### config.mk
export PLATFORM = asap7
export DESIGN_NAME = spi_slave_fsm_flat
export DESIGN_NICKNAME = d
export VERILOG_FILES = /design/src/rtl/spi_slave_fsm_pkg.sv /design/src/rtl/spi_slave_fsm_if.sv /design/src/rtl/spi_bit_counter.sv /design/src/rtl/spi_slave_fsm.sv /design/src/flat_wrapper.sv
export SDC_FILE = /design/constraint.sdc
export NUM_CORES = 1
export LEC_CHECK = 0
export ABC_AREA = 1
export BUFFER_PORTS_ARGS = -buffer_cell BUFx2_ASAP7_75t_R
export CAP_MARGIN = 20
export CORE_UTILIZATION = 55
export CORNER = BC
export DETAILED_ROUTE_END_ITERATION = 8
export PLACE_DENSITY = 0.82
export SLEW_MARGIN = 0
export SYNTH_ARGS = -nofsm -noshare
export SYNTH_HDL_FRONTEND = slang
export SYNTH_SLANG_ARGS = --single-unit
### constraint.sdc
# times in ps, capacitances in fF
create_clock -name clk -period 410 [get_ports clk]
set_clock_uncertainty 15 [all_clocks]
set_input_delay 82 -clock clk [delete_from_list [all_inputs] [get_ports clk]]
set_output_delay 82 -clock clk [all_outputs]
set_load 0.5 [all_outputs]
### src/rtl/spi_slave_fsm_pkg.sv
// Shared definitions for the SPI slave datapath: shift-register mode codes
// (also used by the shift register itself) and the transaction FSM states.
package spi_slave_fsm_pkg;

    localparam logic [1:0] SR_HOLD  = 2'b00;
    localparam logic [1:0] SR_RIGHT = 2'b01;
    localparam logic [1:0] SR_LEFT  = 2'b10;
    localparam logic [1:0] SR_PLOAD = 2'b11;

    typedef enum logic [2:0] {
        ST_IDLE         = 3'd0,
        ST_GET_ADDR     = 3'd1,
        ST_GOT_ADDR     = 3'd2,
        ST_READ_LOAD    = 3'd3,
        ST_READ         = 3'd4,
        ST_WRITE        = 3'd5,
        ST_WRITE_COMMIT = 3'd6,
        ST_DONE         = 3'd7
    } spi_state_e;

    // States in which a chip-select release leaves a transaction unfinished.
    function automatic logic is_abort_state(input spi_state_e st);
        logic hit_s;
        case (st)
            ST_GET_ADDR, ST_READ_LOAD, ST_READ,
            ST_WRITE, ST_WRITE_COMMIT: hit_s = 1'b1;
            default:                   hit_s = 1'b0;
        endcase
        return hit_s;
    endfunction

endpackage

### src/rtl/spi_slave_fsm_if.sv
// Bus bundle between the SPI input conditioners / shift register and the
// transaction FSM. The FSM side uses the slave modport.
interface spi_slave_fsm_if #(parameter int width = 8);

    logic             cs_n;
    logic             sclk_pos;
    logic             sclk_neg;
    logic [width-1:0] sr_q;
    logic [1:0]       sr_mode;
    logic [width-2:0] addr;
    logic             addr_we;
    logic             dm_we;
    logic             miso_en;
    logic             busy;
    logic             abort_err;

    modport slave (
        input  cs_n, sclk_pos, sclk_neg, sr_q,
        output sr_mode, addr, addr_we, dm_we, miso_en, busy, abort_err
    );

    modport master (
        output cs_n, sclk_pos, sclk_neg, sr_q,
        input  sr_mode, addr, addr_we, dm_we, miso_en, busy, abort_err
    );

endinterface

### src/rtl/spi_bit_counter.sv
// Saturating bit counter for the SPI slave FSM: counts qualified SCLK edges
// up to width and stops there; clear has priority over enable.
module spi_bit_counter #(
    parameter int width = 8
) (
    input  logic clk,
    input  logic reset,
    input  logic clr,
    input  logic en,
    output logic done,
    output logic last
);

    localparam int CW = $clog2(width) + 1;
    localparam logic [CW-1:0] CNT_MAX  = CW'(width);
    localparam logic [CW-1:0] CNT_LAST = CW'(width - 1);
    localparam logic [CW-1:0] CNT_ONE  = CW'(1);

    logic [CW-1:0] cnt_r;

    // Edge counter register: clear, saturating increment, or hold.
    always_ff @(posedge clk or posedge reset) begin
        if (reset) begin
            cnt_r <= {CW{1'b0}};
        end else if (clr) begin
            cnt_r <= {CW{1'b0}};
        end else if (en && (cnt_r != CNT_MAX)) begin
            cnt_r <= cnt_r + CNT_ONE;
        end else begin
            cnt_r <= cnt_r;
        end
    end

    assign done = (cnt_r == CNT_MAX);
    assign last = (cnt_r == CNT_LAST);

endmodule

### src/rtl/spi_slave_fsm.sv
// SPI slave transaction controller: address/RW capture, then read (load +
// shift out) or write (shift in + commit). Optional sticky abort flag is
// built when SPI_FSM_ABORT_ERR_EN is defined.
module spi_slave_fsm
    import spi_slave_fsm_pkg::*;
#(
    parameter int width = 8
) (
    input  logic           clk,
    input  logic           reset,
    spi_slave_fsm_if.slave bus
);

    spi_state_e       state_r;
    spi_state_e       state_next_s;
    logic [1:0]       sr_mode_s;
    logic             addr_we_s;
    logic             dm_we_s;
    logic             cnt_en_s;
    logic             cnt_clr_s;
    logic             cnt_done_s;
    logic             cnt_last_s;
    logic [width-2:0] addr_r;

    spi_bit_counter #(.width(width)) u_cnt (
        .clk   (clk),
        .reset (reset),
        .clr   (cnt_clr_s),
        .en    (cnt_en_s),
        .done  (cnt_done_s),
        .last  (cnt_last_s)
    );

    // The counter restarts on every state change and is held clear in IDLE.
    assign cnt_clr_s = (state_next_s != state_r) || (state_r == ST_IDLE);

    // State register.
    always_ff @(posedge clk or posedge reset) begin
        if (reset) begin
            state_r <= ST_IDLE;
        end else begin
            state_r <= state_next_s;
        end
    end

    // Next state and Mealy outputs; a released chip select overrides everything.
    always_comb begin
        state_next_s = state_r;
        sr_mode_s    = SR_HOLD;
        addr_we_s    = 1'b0;
        dm_we_s      = 1'b0;
        cnt_en_s     = 1'b0;
        if ((state_r != ST_IDLE) && bus.cs_n) begin
            state_next_s = ST_IDLE;
        end else begin
            case (state_r)
                ST_IDLE: begin
                    if (!bus.cs_n) begin
                        state_next_s = ST_GET_ADDR;
                    end else begin
                        state_next_s = ST_IDLE;
                    end
                end
                ST_GET_ADDR: begin
                    if (bus.sclk_pos && !cnt_done_s) begin
                        sr_mode_s = SR_LEFT;
                        cnt_en_s  = 1'b1;
                        if (cnt_last_s) begin
                            state_next_s = ST_GOT_ADDR;
                        end else begin
                            state_next_s = ST_GET_ADDR;
                        end
                    end else if (cnt_done_s) begin
                        state_next_s = ST_GOT_ADDR;
                    end else begin
                        state_next_s = ST_GET_ADDR;
                    end
                end
                ST_GOT_ADDR: begin
                    addr_we_s    = 1'b1;
                    state_next_s = bus.sr_q[0] ? ST_READ_LOAD : ST_WRITE;
                end
                ST_READ_LOAD: begin
                    sr_mode_s    = SR_PLOAD;
                    state_next_s = ST_READ;
                end
                ST_READ: begin
                    // Read data leaves on falling SCLK so the master samples it on the rising edge.
                    if (bus.sclk_neg && !cnt_done_s) begin
                        sr_mode_s = SR_LEFT;
                        cnt_en_s  = 1'b1;
                        if (cnt_last_s) begin
                            state_next_s = ST_DONE;
                        end else begin
                            state_next_s = ST_READ;
                        end
                    end else if (cnt_done_s) begin
                        state_next_s = ST_DONE;
                    end else begin
                        state_next_s = ST_READ;
                    end
                end
                ST_WRITE: begin
                    if (bus.sclk_pos && !cnt_done_s) begin
                        sr_mode_s = SR_LEFT;
                        cnt_en_s  = 1'b1;
                        if (cnt_last_s) begin
                            state_next_s = ST_WRITE_COMMIT;
                        end else begin
                            state_next_s = ST_WRITE;
                        end
                    end else if (cnt_done_s) begin
                        state_next_s = ST_WRITE_COMMIT;
                    end else begin
                        state_next_s = ST_WRITE;
                    end
                end
                ST_WRITE_COMMIT: begin
                    dm_we_s      = 1'b1;
                    state_next_s = ST_DONE;
                end
                ST_DONE: begin
                    state_next_s = ST_DONE;
                end
                default: begin
                    state_next_s = ST_IDLE;
                end
            endcase
        end
    end

    // Address latch, loaded from the upper bits of the first byte.
    always_ff @(posedge clk or posedge reset) begin
        if (reset) begin
            addr_r <= {(width-1){1'b0}};
        end else if (addr_we_s) begin
            addr_r <= bus.sr_q[width-1:1];
        end else begin
            addr_r <= addr_r;
        end
    end

`ifdef SPI_FSM_ABORT_ERR_EN
    logic abort_err_r;

    // Sticky abort flag, cleared when the next transaction starts.
    always_ff @(posedge clk or posedge reset) begin
        if (reset) begin
            abort_err_r <= 1'b0;
        end else if (bus.cs_n && is_abort_state(state_r)) begin
            abort_err_r <= 1'b1;
        end else if ((state_r == ST_IDLE) && !bus.cs_n) begin
            abort_err_r <= 1'b0;
        end else begin
            abort_err_r <= abort_err_r;
        end
    end

    assign bus.abort_err = abort_err_r;
`else
    assign bus.abort_err = 1'b0;
`endif

    assign bus.sr_mode = sr_mode_s;
    assign bus.addr    = addr_r;
    assign bus.addr_we = addr_we_s;
    assign bus.dm_we   = dm_we_s;
    assign bus.miso_en = (state_r == ST_READ);
    assign bus.busy    = (state_r != ST_IDLE);

endmodule

### src/flat_wrapper.sv
// flat-port wrapper written by rule: the top's interface ports become plain ports
module spi_slave_fsm_flat import spi_slave_fsm_pkg::*;
#(
    parameter int width = 8
)
  (clk, reset, bus_cs_n, bus_sclk_pos, bus_sclk_neg, bus_sr_q, bus_sr_mode, bus_addr, bus_addr_we, bus_dm_we, bus_miso_en, bus_busy, bus_abort_err);
  spi_slave_fsm_if #(.width(width)) bus_i ();
  input  logic clk;
  input  logic reset;
  input wire logic [$bits(bus_i.cs_n)-1:0] bus_cs_n;
  input wire logic [$bits(bus_i.sclk_pos)-1:0] bus_sclk_pos;
  input wire logic [$bits(bus_i.sclk_neg)-1:0] bus_sclk_neg;
  input wire logic [$bits(bus_i.sr_q)-1:0] bus_sr_q;
  output wire logic [$bits(bus_i.sr_mode)-1:0] bus_sr_mode;
  output wire logic [$bits(bus_i.addr)-1:0] bus_addr;
  output wire logic [$bits(bus_i.addr_we)-1:0] bus_addr_we;
  output wire logic [$bits(bus_i.dm_we)-1:0] bus_dm_we;
  output wire logic [$bits(bus_i.miso_en)-1:0] bus_miso_en;
  output wire logic [$bits(bus_i.busy)-1:0] bus_busy;
  output wire logic [$bits(bus_i.abort_err)-1:0] bus_abort_err;
  assign bus_i.cs_n = bus_cs_n;
  assign bus_i.sclk_pos = bus_sclk_pos;
  assign bus_i.sclk_neg = bus_sclk_neg;
  assign bus_i.sr_q = bus_sr_q;
  assign bus_sr_mode = bus_i.sr_mode;
  assign bus_addr = bus_i.addr;
  assign bus_addr_we = bus_i.addr_we;
  assign bus_dm_we = bus_i.dm_we;
  assign bus_miso_en = bus_i.miso_en;
  assign bus_busy = bus_i.busy;
  assign bus_abort_err = bus_i.abort_err;
  spi_slave_fsm #(.width(width)) u_core (.clk(clk), .reset(reset), .bus(bus_i));
endmodule
Word-level counts from Yosys, hierarchy flattened --
Index checks and enable logic that the tools add are counted.
Storage, ports and cells: bits in registers 14, output and inout bits 14
Operators by class: equal/unequal tests 11, add/sub/neg operators 1, reduce and logical (&&, ||, !) cells 11, multiplexer cells 27
Operators with widths (count):
- $pmux 3 s7 | 1
- $mux 2 | 9
- $mux 3 | 5
- $eq 3x3->1 const B | 4
- $mux 1 | 8
- $mux 4 | 2
- $eq 3x2->1 const B | 2
- $pmux 2 s3 | 1
- $add 4x1->4 const B | 1
- $eq 4x3->1 const B | 1
- $eq 4x4->1 const B | 1
- $logic_and 1x1->1 | 4
- $ne 4x4->1 const B | 1
- $reduce_or 2->1 | 2
- $eq 3x1->1 const B | 1
- $logic_not 3->1 | 1
- $ne 3x3->1 | 1
- $reduce_bool 3->1 | 1
- $pmux 1 s2 | 1
- $reduce_bool 2->1 | 1
- $logic_not 1->1 | 1
- $logic_or 1x1->1 | 1

Depth between registers and ports, before layout --
Gate-level depths: netlist of run 1.
word-level depth 9, depth in mapped cells 10, gate-level depth less buffers 10

By module --
Synthesis of run 1 repeated with hierarchy kept, for this count alone.
Second synthesis, totals: cells, all modules 117, area, all modules 14.624 um^2
By module, submodules not included:
- spi_slave_fsm | seq. area each 3.791 um^2, cells each 86, instances 1, area each 10.498 um^2
- spi_bit_counter | seq. area each 1.516 um^2, cells each 31, instances 1, area each 4.126 um^2

Worst setup path after synthesis of run 1 --
No wires, ideal clock.
kind input-to-output, start point input bus_cs_n, end point output bus_addr_we, slack 158.0 ps, stages 4, data arrival time 155.0 ps, path buffers 2, required time 313.0 ps, cell sequence NOR2x1 -> AND3x1 -> BUFx2 -> BUFx2
On the way: word-level cells in the longest chain between the ends 2
RTL lines:
- start: declaration | RTL line flat_wrapper.sv:10 | input wire logic [$bits(bus_i.cs_n)-1:0] bus_cs_n;
- $logic_and 1x1->1 | RTL line spi_slave_fsm.sv:53 | if ((state_r != ST_IDLE) && bus.cs_n) begin
- $mux 1 | RTL line spi_slave_fsm.sv:53
- end: declaration | RTL line flat_wrapper.sv:16 | output wire logic [$bits(bus_i.addr_we)-1:0] bus_addr_we;
No other way between the ends.

Final worst setup path of run 1 --
start point register u_core.state_r[0], end point output bus_sr_mode[1]
On the way: word-level cells in the longest chain between the ends 4, elaborated cells between the ends (all ways) 9, classes of those cells eq/ne: 4; mux: 2; reduce/logical: 3
RTL lines:
- start: declaration | RTL line spi_slave_fsm.sv:14 | spi_state_e state_r;
- start signal: assignment | RTL line spi_slave_fsm.sv:42 | state_r <= state_next_s;
- $eq 3x1->1 or $eq 3x3->1 (tied branches) | RTL line spi_slave_fsm.sv:56 | case (state_r)
- $reduce_or 2->1 (no source line)
- $pmux 2 s3 | RTL line spi_slave_fsm.sv:56
- $mux 2 (*) | RTL line spi_slave_fsm.sv:53
- end: declaration | RTL line flat_wrapper.sv:14 | output wire logic [$bits(bus_i.sr_mode)-1:0] bus_sr_mode;
Every way passes the cells marked *; elsewhere a longest branch is shown, timed or not.

==> results_dict.tcl, run 1 <==
set metrics [dict create \
    power.internal_mw 0.0912 \
    clock_power_share_pct 15.5 \
    cts_tree "done" \
    cts_resized 0 \
    vias 960 \
    synth-seq-area-share_pct 37.8 \
    synth_ff_type "DFFASRHQNx1" \
    syn_area_um2 14.0 \
    die_h_um 7.05 \
    final_common_cell "BUFx2" \
    final_util_pct 71.0 \
    cts_sinks 14 \
    diodes 0 \
    synthesis.instances 109 \
    worstPathRequired_ps 313 \
    yosys.area.top_type_share_pct 37.8 \
    max_slew_margin_pct 70.6 \
    whs_ps 38.2 \
    grt_start_max_net_pins 16 \
    ys_async_sr_fraction_pct 100 \
    ctsHoldBuffers 0 \
    drt_iter0_markers 6 \
    cts_setup_buffers 0 \
    drc_errors 0 \
    startpoint_type "flop" \
    vias_per_cell 5.27 \
    crit_path_end_kind "primary output" \
    ys_top_cells_by_area "DFFASRHQNx1 38%, NOR2x1 10%, AO21x1 8.1%, INVx1 5.3%, NOR3x1 4.6%" \
    die_area_um2 49.7 \
    dr.pass1.iters 2 \
    p_leak_nw 9.17 \
    ant_nets 0 \
    p_total_mw 0.162 \
    clk_pin_slew_worst_paths_ps 17 \
    status "finished, final reports clean" \
    drv_cap 0 \
    htree_levels 1 \
    fin_crit_ps 292 \
    fin_nets 161 \
    drv_slew 0 \
    critPathArrivalTime_ps 195 \
    synth_seq_cells 14 \
    power.switching_mw 0.0707 \
    synth.avg_cell_area_um2 0.129 \
    gp_congestion 0.490 \
    grt_pass1_vias 951 \
    coreArea_um2 24.4 \
    swShare_pct 43.6 \
    timing.final.ws_setup_ps 118 \
    port_buffers 25 \
    final_cells 182 \
    yosysUniqueCellTypes 24 \
    hp-class "flop to flop" \
    finalSetupViolations 0 \
    placed_area_um2 17.1 \
    wire_per_inst_um 1.29 \
    peakVddDrop_mv 5.38 \
    cp_max_fo 10 \
    path_class "flop to primary output" \
    fmax_mhz 3420 \
    p_seq_share_pct 35.6 \
    clockRootBuffer "BUFx2" \
    grt_pass1_wl_um 394 \
    num_rows 18 \
    io_pins 27 \
    place_hpwl_um 200 \
    yosysWarnings 1 \
    reg2reg_setup_slack_ps 183 \
    dp_slack_ps 121 \
    drive_above_1_share_pct 32.9 \
    rsz0062_at_grt "false" \
    layout.cells.most_common_list "28 x BUFx2, 17 x INVx1, 16 x NOR2x1" \
    fin_area_um2 17.3 \
    area_growth_pct 23.5 \
    grt_use_total_pct 6.19 \
    drt_wl_total_um 234 \
    start_util_pct 57.5 \
    worst_slew_pin_slew_ps 94.1 \
    powerDensity_nw_per_um2 9340 \
    combPwrFrac_pct 48.8 \
    clock_latency_ps 30 \
    cts_buffers 3 \
    die_w_um 7.05 \
    grt_overflow 0 \
    fin_tns_setup_ps 0 \
    clockBufferDepth 2 \
    place_inst 179 \
    finalCritPeriodShare_pct 71.2 \
    netlist.top_cell.by_area "DFFASRHQNx1" \
    hold_viol 0 \
]
## power by group through the flow
| stage | clock, mW | combinational (mW) | sequential (mW) |
|---|---|---|---|
| 5_1_grt | 0.0271 | 0.0829 | 0.0583 |
| 2_1_floorplan | 0 | 0.0767 | 0.0523 |
| 4_1_cts | 0.0254 | 0.0794 | 0.0577 |
| 3_3_place_gp | 0 | 0.0779 | 0.0587 |
| 6_report | 0.0251 | 0.0791 | 0.0577 |
| 3_5_place_dp | 0 | 0.0792 | 0.0586 |
## layout make-up
| cell class | count | area, um^2 |
|---|---|---|
| multi-input combinational | 68 | 7.29 |
| timing repair buffer | 25 | 1.82 |
| clock buffer | 3 | 0.219 |
| sequential | 14 | 5.31 |
| inverter | 21 | 0.991 |
| tie | 15 | 0.656 |
| fill | 147 | 7.07 |
| tap | 36 | 1.05 |
## path summary, 6_finish.rpt
| check | from | endpoint | depth (start not counted) |
|---|---|---|---|
| min in group asynchronous | reset | u_core.state_r[2]$_DFF_PP0_ | 2 |
| max | u_core.state_r[0]$_DFF_PP0_ | bus_sr_mode[1] | 4 |
| max in group asynchronous | reset | u_core.u_cnt.cnt_r[2]$_DFFE_PP0P_ | 2 |
| min | u_core.bus.addr[2]$_DFFE_PP0P_ | u_core.bus.addr[2]$_DFFE_PP0P_ | 2 |
| min reg2reg | u_core.bus.addr[2]$_DFFE_PP0P_ | u_core.bus.addr[2]$_DFFE_PP0P_ | 2 |
| max reg2reg | u_core.state_r[0]$_DFF_PP0_ | u_core.u_cnt.cnt_r[1]$_DFFE_PP0P_ | 6 |
## cells by family after synthesis
logic type	after synthesis	synth area share, %
compound gates	25	17.8
xor+xnor	4	4.57
other cells	2	0.623
simple gates	39	29.6
flops	14	37.8
buf+inv	25	9.66
## metal layers
| metal | wire length, um | up-vias | track usage, % |
|---|---|---|---|
| M5 | 14 | 0 | 2.05 |
| M1 | - | 395 | - |
| M3 | 120 | 50 | 12.8 |
| M7 | 0 | - | 0 |
| M2 | 80 | 494 | 12.4 |
| M4 | 18 | 21 | 3.09 |
| M6 | 0 | 0 | 0 |
## sequential cells by signal, indices dropped and copies added (netlist names)
| signal | count |
|---|---|
| u_core.state_r | 3 |
| u_core.bus.addr | 7 |
| u_core.u_cnt.cnt_r | 4 |
## synthesized netlist by cell type (2+ instances only)
library cell,instances
NAND2x2,2
AO21x1,13
AND2x2,4
INVx1,17
INVx2,3
BUFx2,3
XOR2x2,3
AOI21x1,5
AND3x1,3
NAND3x1,2
DFFASRHQNx1,14
OAI21x1,4
NAND2x1,5
NOR2x1,16
NOR3x1,4
OA21x2,3
## worst max-delay path: stages, from the launching register on
cell	delay, ps
DFFASRHQNx1	69
AND3x4	38
AO21x1	23
AO21x1	18
BUFx2	13
(Power assumes the default switching activity.)
==> run 2: changes to the inputs <==
Settings changed: CORE_UTILIZATION 55 to 48, PLACE_DENSITY 0.82 to 0.77.
Clock period 410 ps to 260 ps, I/O delays scaled along.
==> results_dict.tcl, run 2 (synthesis gave the netlist of run 1 again) <==
set metrics [dict create \
    grt_use_m4_pct 2.23 \
    grt_start_max_net_pins 15 \
    grtUsagem3_pct 12.6 \
    fin_nets 165 \
    fmax_mhz 4040 \
    clockRootBuffer "BUFx2" \
    layout.cells.most_common_list "28 x BUFx2, 17 x INVx1, 16 x NOR2x1" \
    cpMaxStageDelayCell "DFFASRHQNx1" \
    diodes 0 \
    coreArea_um2 27.4 \
    ant_nets 0 \
    io_pins 27 \
    p_total_mw 0.289 \
    fin_tns_setup_ps 0 \
    powerDensity_nw_per_um2 16100 \
    port_buffers 25 \
    wire_per_inst_um 1.29 \
    drv_slew 0 \
    max_slew_margin_pct 74.0 \
    cts_buffers 3 \
    grt_busiest_layer "M3" \
    clockBufferDepth 2 \
    drc_errors 0 \
    critPathArrivalTime_ps 180 \
    final_common_cell "BUFx2" \
    drt_wl_total_um 243 \
    htree_levels 1 \
    hold_viol 0 \
    ctsHoldBuffers 0 \
    drive_above_1_share_pct 35.1 \
    startpoint_type "flop" \
    die_area_um2 54.9 \
    cts_tree "done" \
    status "finished, final reports clean" \
    die_w_um 7.41 \
    die_h_um 7.41 \
    finalCritPeriodShare_pct 95.2 \
    num_rows 19 \
    path_cells "AND3x4 > AO21x1 > AO21x1 > BUFx2" \
    gp_congestion 0.467 \
    m2_usage_pct 11.8 \
    finalSetupViolations 0 \
    start_util_pct 51.2 \
    drt_iter0_markers 10 \
    grt_overflow 0 \
    path_class "flop to primary output" \
    cts_sinks 14 \
    vias_per_cell 5.32 \
    nFillCells 155 \
    holdPathStages 2 \
    hp-class "primary input to flop" \
    rsz0062_at_grt "false" \
    area_growth_pct 27.6 \
    worst_slew_pin_slew_ps 83.3 \
    slowest_delay_ps 62 \
    clock_latency_ps 31 \
    peakVddDrop_mv 8.70 \
    largest_reg_flops 7 \
    vias 1005 \
    place_hpwl_um 205 \
    grt_use_total_pct 6.08 \
    drv_cap 0 \
    p_leak_nw 9.63 \
    crit_path_end_kind "primary output" \
    cp_max_fo 6 \
    grt_pass1_wl_um 415 \
    clk_pin_slew_worst_paths_ps 20 \
    rr_worst_depth 9 \
    grt_pass1_vias 1048 \
    fin_crit_ps 247 \
    dr.pass1.iters 3 \
    worstPathRequired_ps 193 \
    critPathMostFrequentCell "AO21x1" \
]
[run 2: changes by cell type in the layout (fill, tap and decap cells not counted), sizes merged]
cell  change
BUF       +5
[run 2: final cells by class]
class                           count  area, um^2  area share [%]
Clock buffer                        4       0.394            2.20
Timing Repair Buffer               29        2.17            12.1
Tie cell                           15       0.656            3.66
Inverter                           21       0.991            5.53
Multi-Input combinational cell     68        7.29            40.7
Sequential cell                    14        5.31            29.6
Tap cell                           38        1.11            6.18
[run 2: what timing repair did]
item / in CTS / in global routing
resized for setup: 0 / 0
setup endpoints to repair: 1 / 0
setup buffers: 3 / 0
[run 2: metrics by stage]
| stage | cells | hold slack, ps | instance area, um^2 | setup slack, ps | util (%) |
|---|---|---|---|---|---|
| floorplan | 122 | 35.9 | 14.6 | 58.4 | - |
| global placement | 182 | 37.4 | 17.3 | 37.2 | 62.9 |
| detailed placement | 182 | 37.9 | 17.3 | 35.3 | 62.9 |
| CTS | 189 | 15.8 | 17.9 | 13.3 | 65.3 |
| global route | 189 | 14.3 | 17.9 | 8.59 | 65.3 |
| finish | 189 | 16.2 | 17.9 | 12.5 | 65.3 |
[run 2: per-layer routing]
layer	wire [um]	share of wire, %	vias to the layer above
M3	124	51	37
M2	83	34	539
M7	0	0	-
M4	14	5.8	25
M6	0	0	0
M5	21	8.6	0
M1	-	-	404
[run 2: critical path: cells and delay by family, from the launching register on]
kind,cells,cell delay [ps]
flops,1,62
simple gates,1,31
compound gates,2,42
buf+inv,1,13
[run 2: final timing paths]
path                                           startpoint                                end  slack, ps
setup / recovery              u_core.state_r[1]$_DFF_PP0_                     bus_sr_mode[1]         13
setup reg to reg              u_core.state_r[1]$_DFF_PP0_  u_core.u_cnt.cnt_r[0]$_DFFE_PP0P_         39
max in group asynchronous                           reset     u_core.bus.addr[5]$_DFFE_PP0P_        193
min in group asynchronous                           reset  u_core.u_cnt.cnt_r[3]$_DFFE_PP0P_         21
hold / removal                                bus_sr_q[2]     u_core.bus.addr[1]$_DFFE_PP0P_         16
hold reg to reg            u_core.bus.addr[5]$_DFFE_PP0P_     u_core.bus.addr[5]$_DFFE_PP0P_         38
[run 2: power breakdown]
| group | switching (mW) | total [mW] | internal [mW] |
|---|---|---|---|
| combinational | 0.0838 | 0.149 | 0.0650 |
| clock | 0.0267 | 0.0595 | 0.0328 |
| sequential | 0.00645 | 0.0804 | 0.0739 |
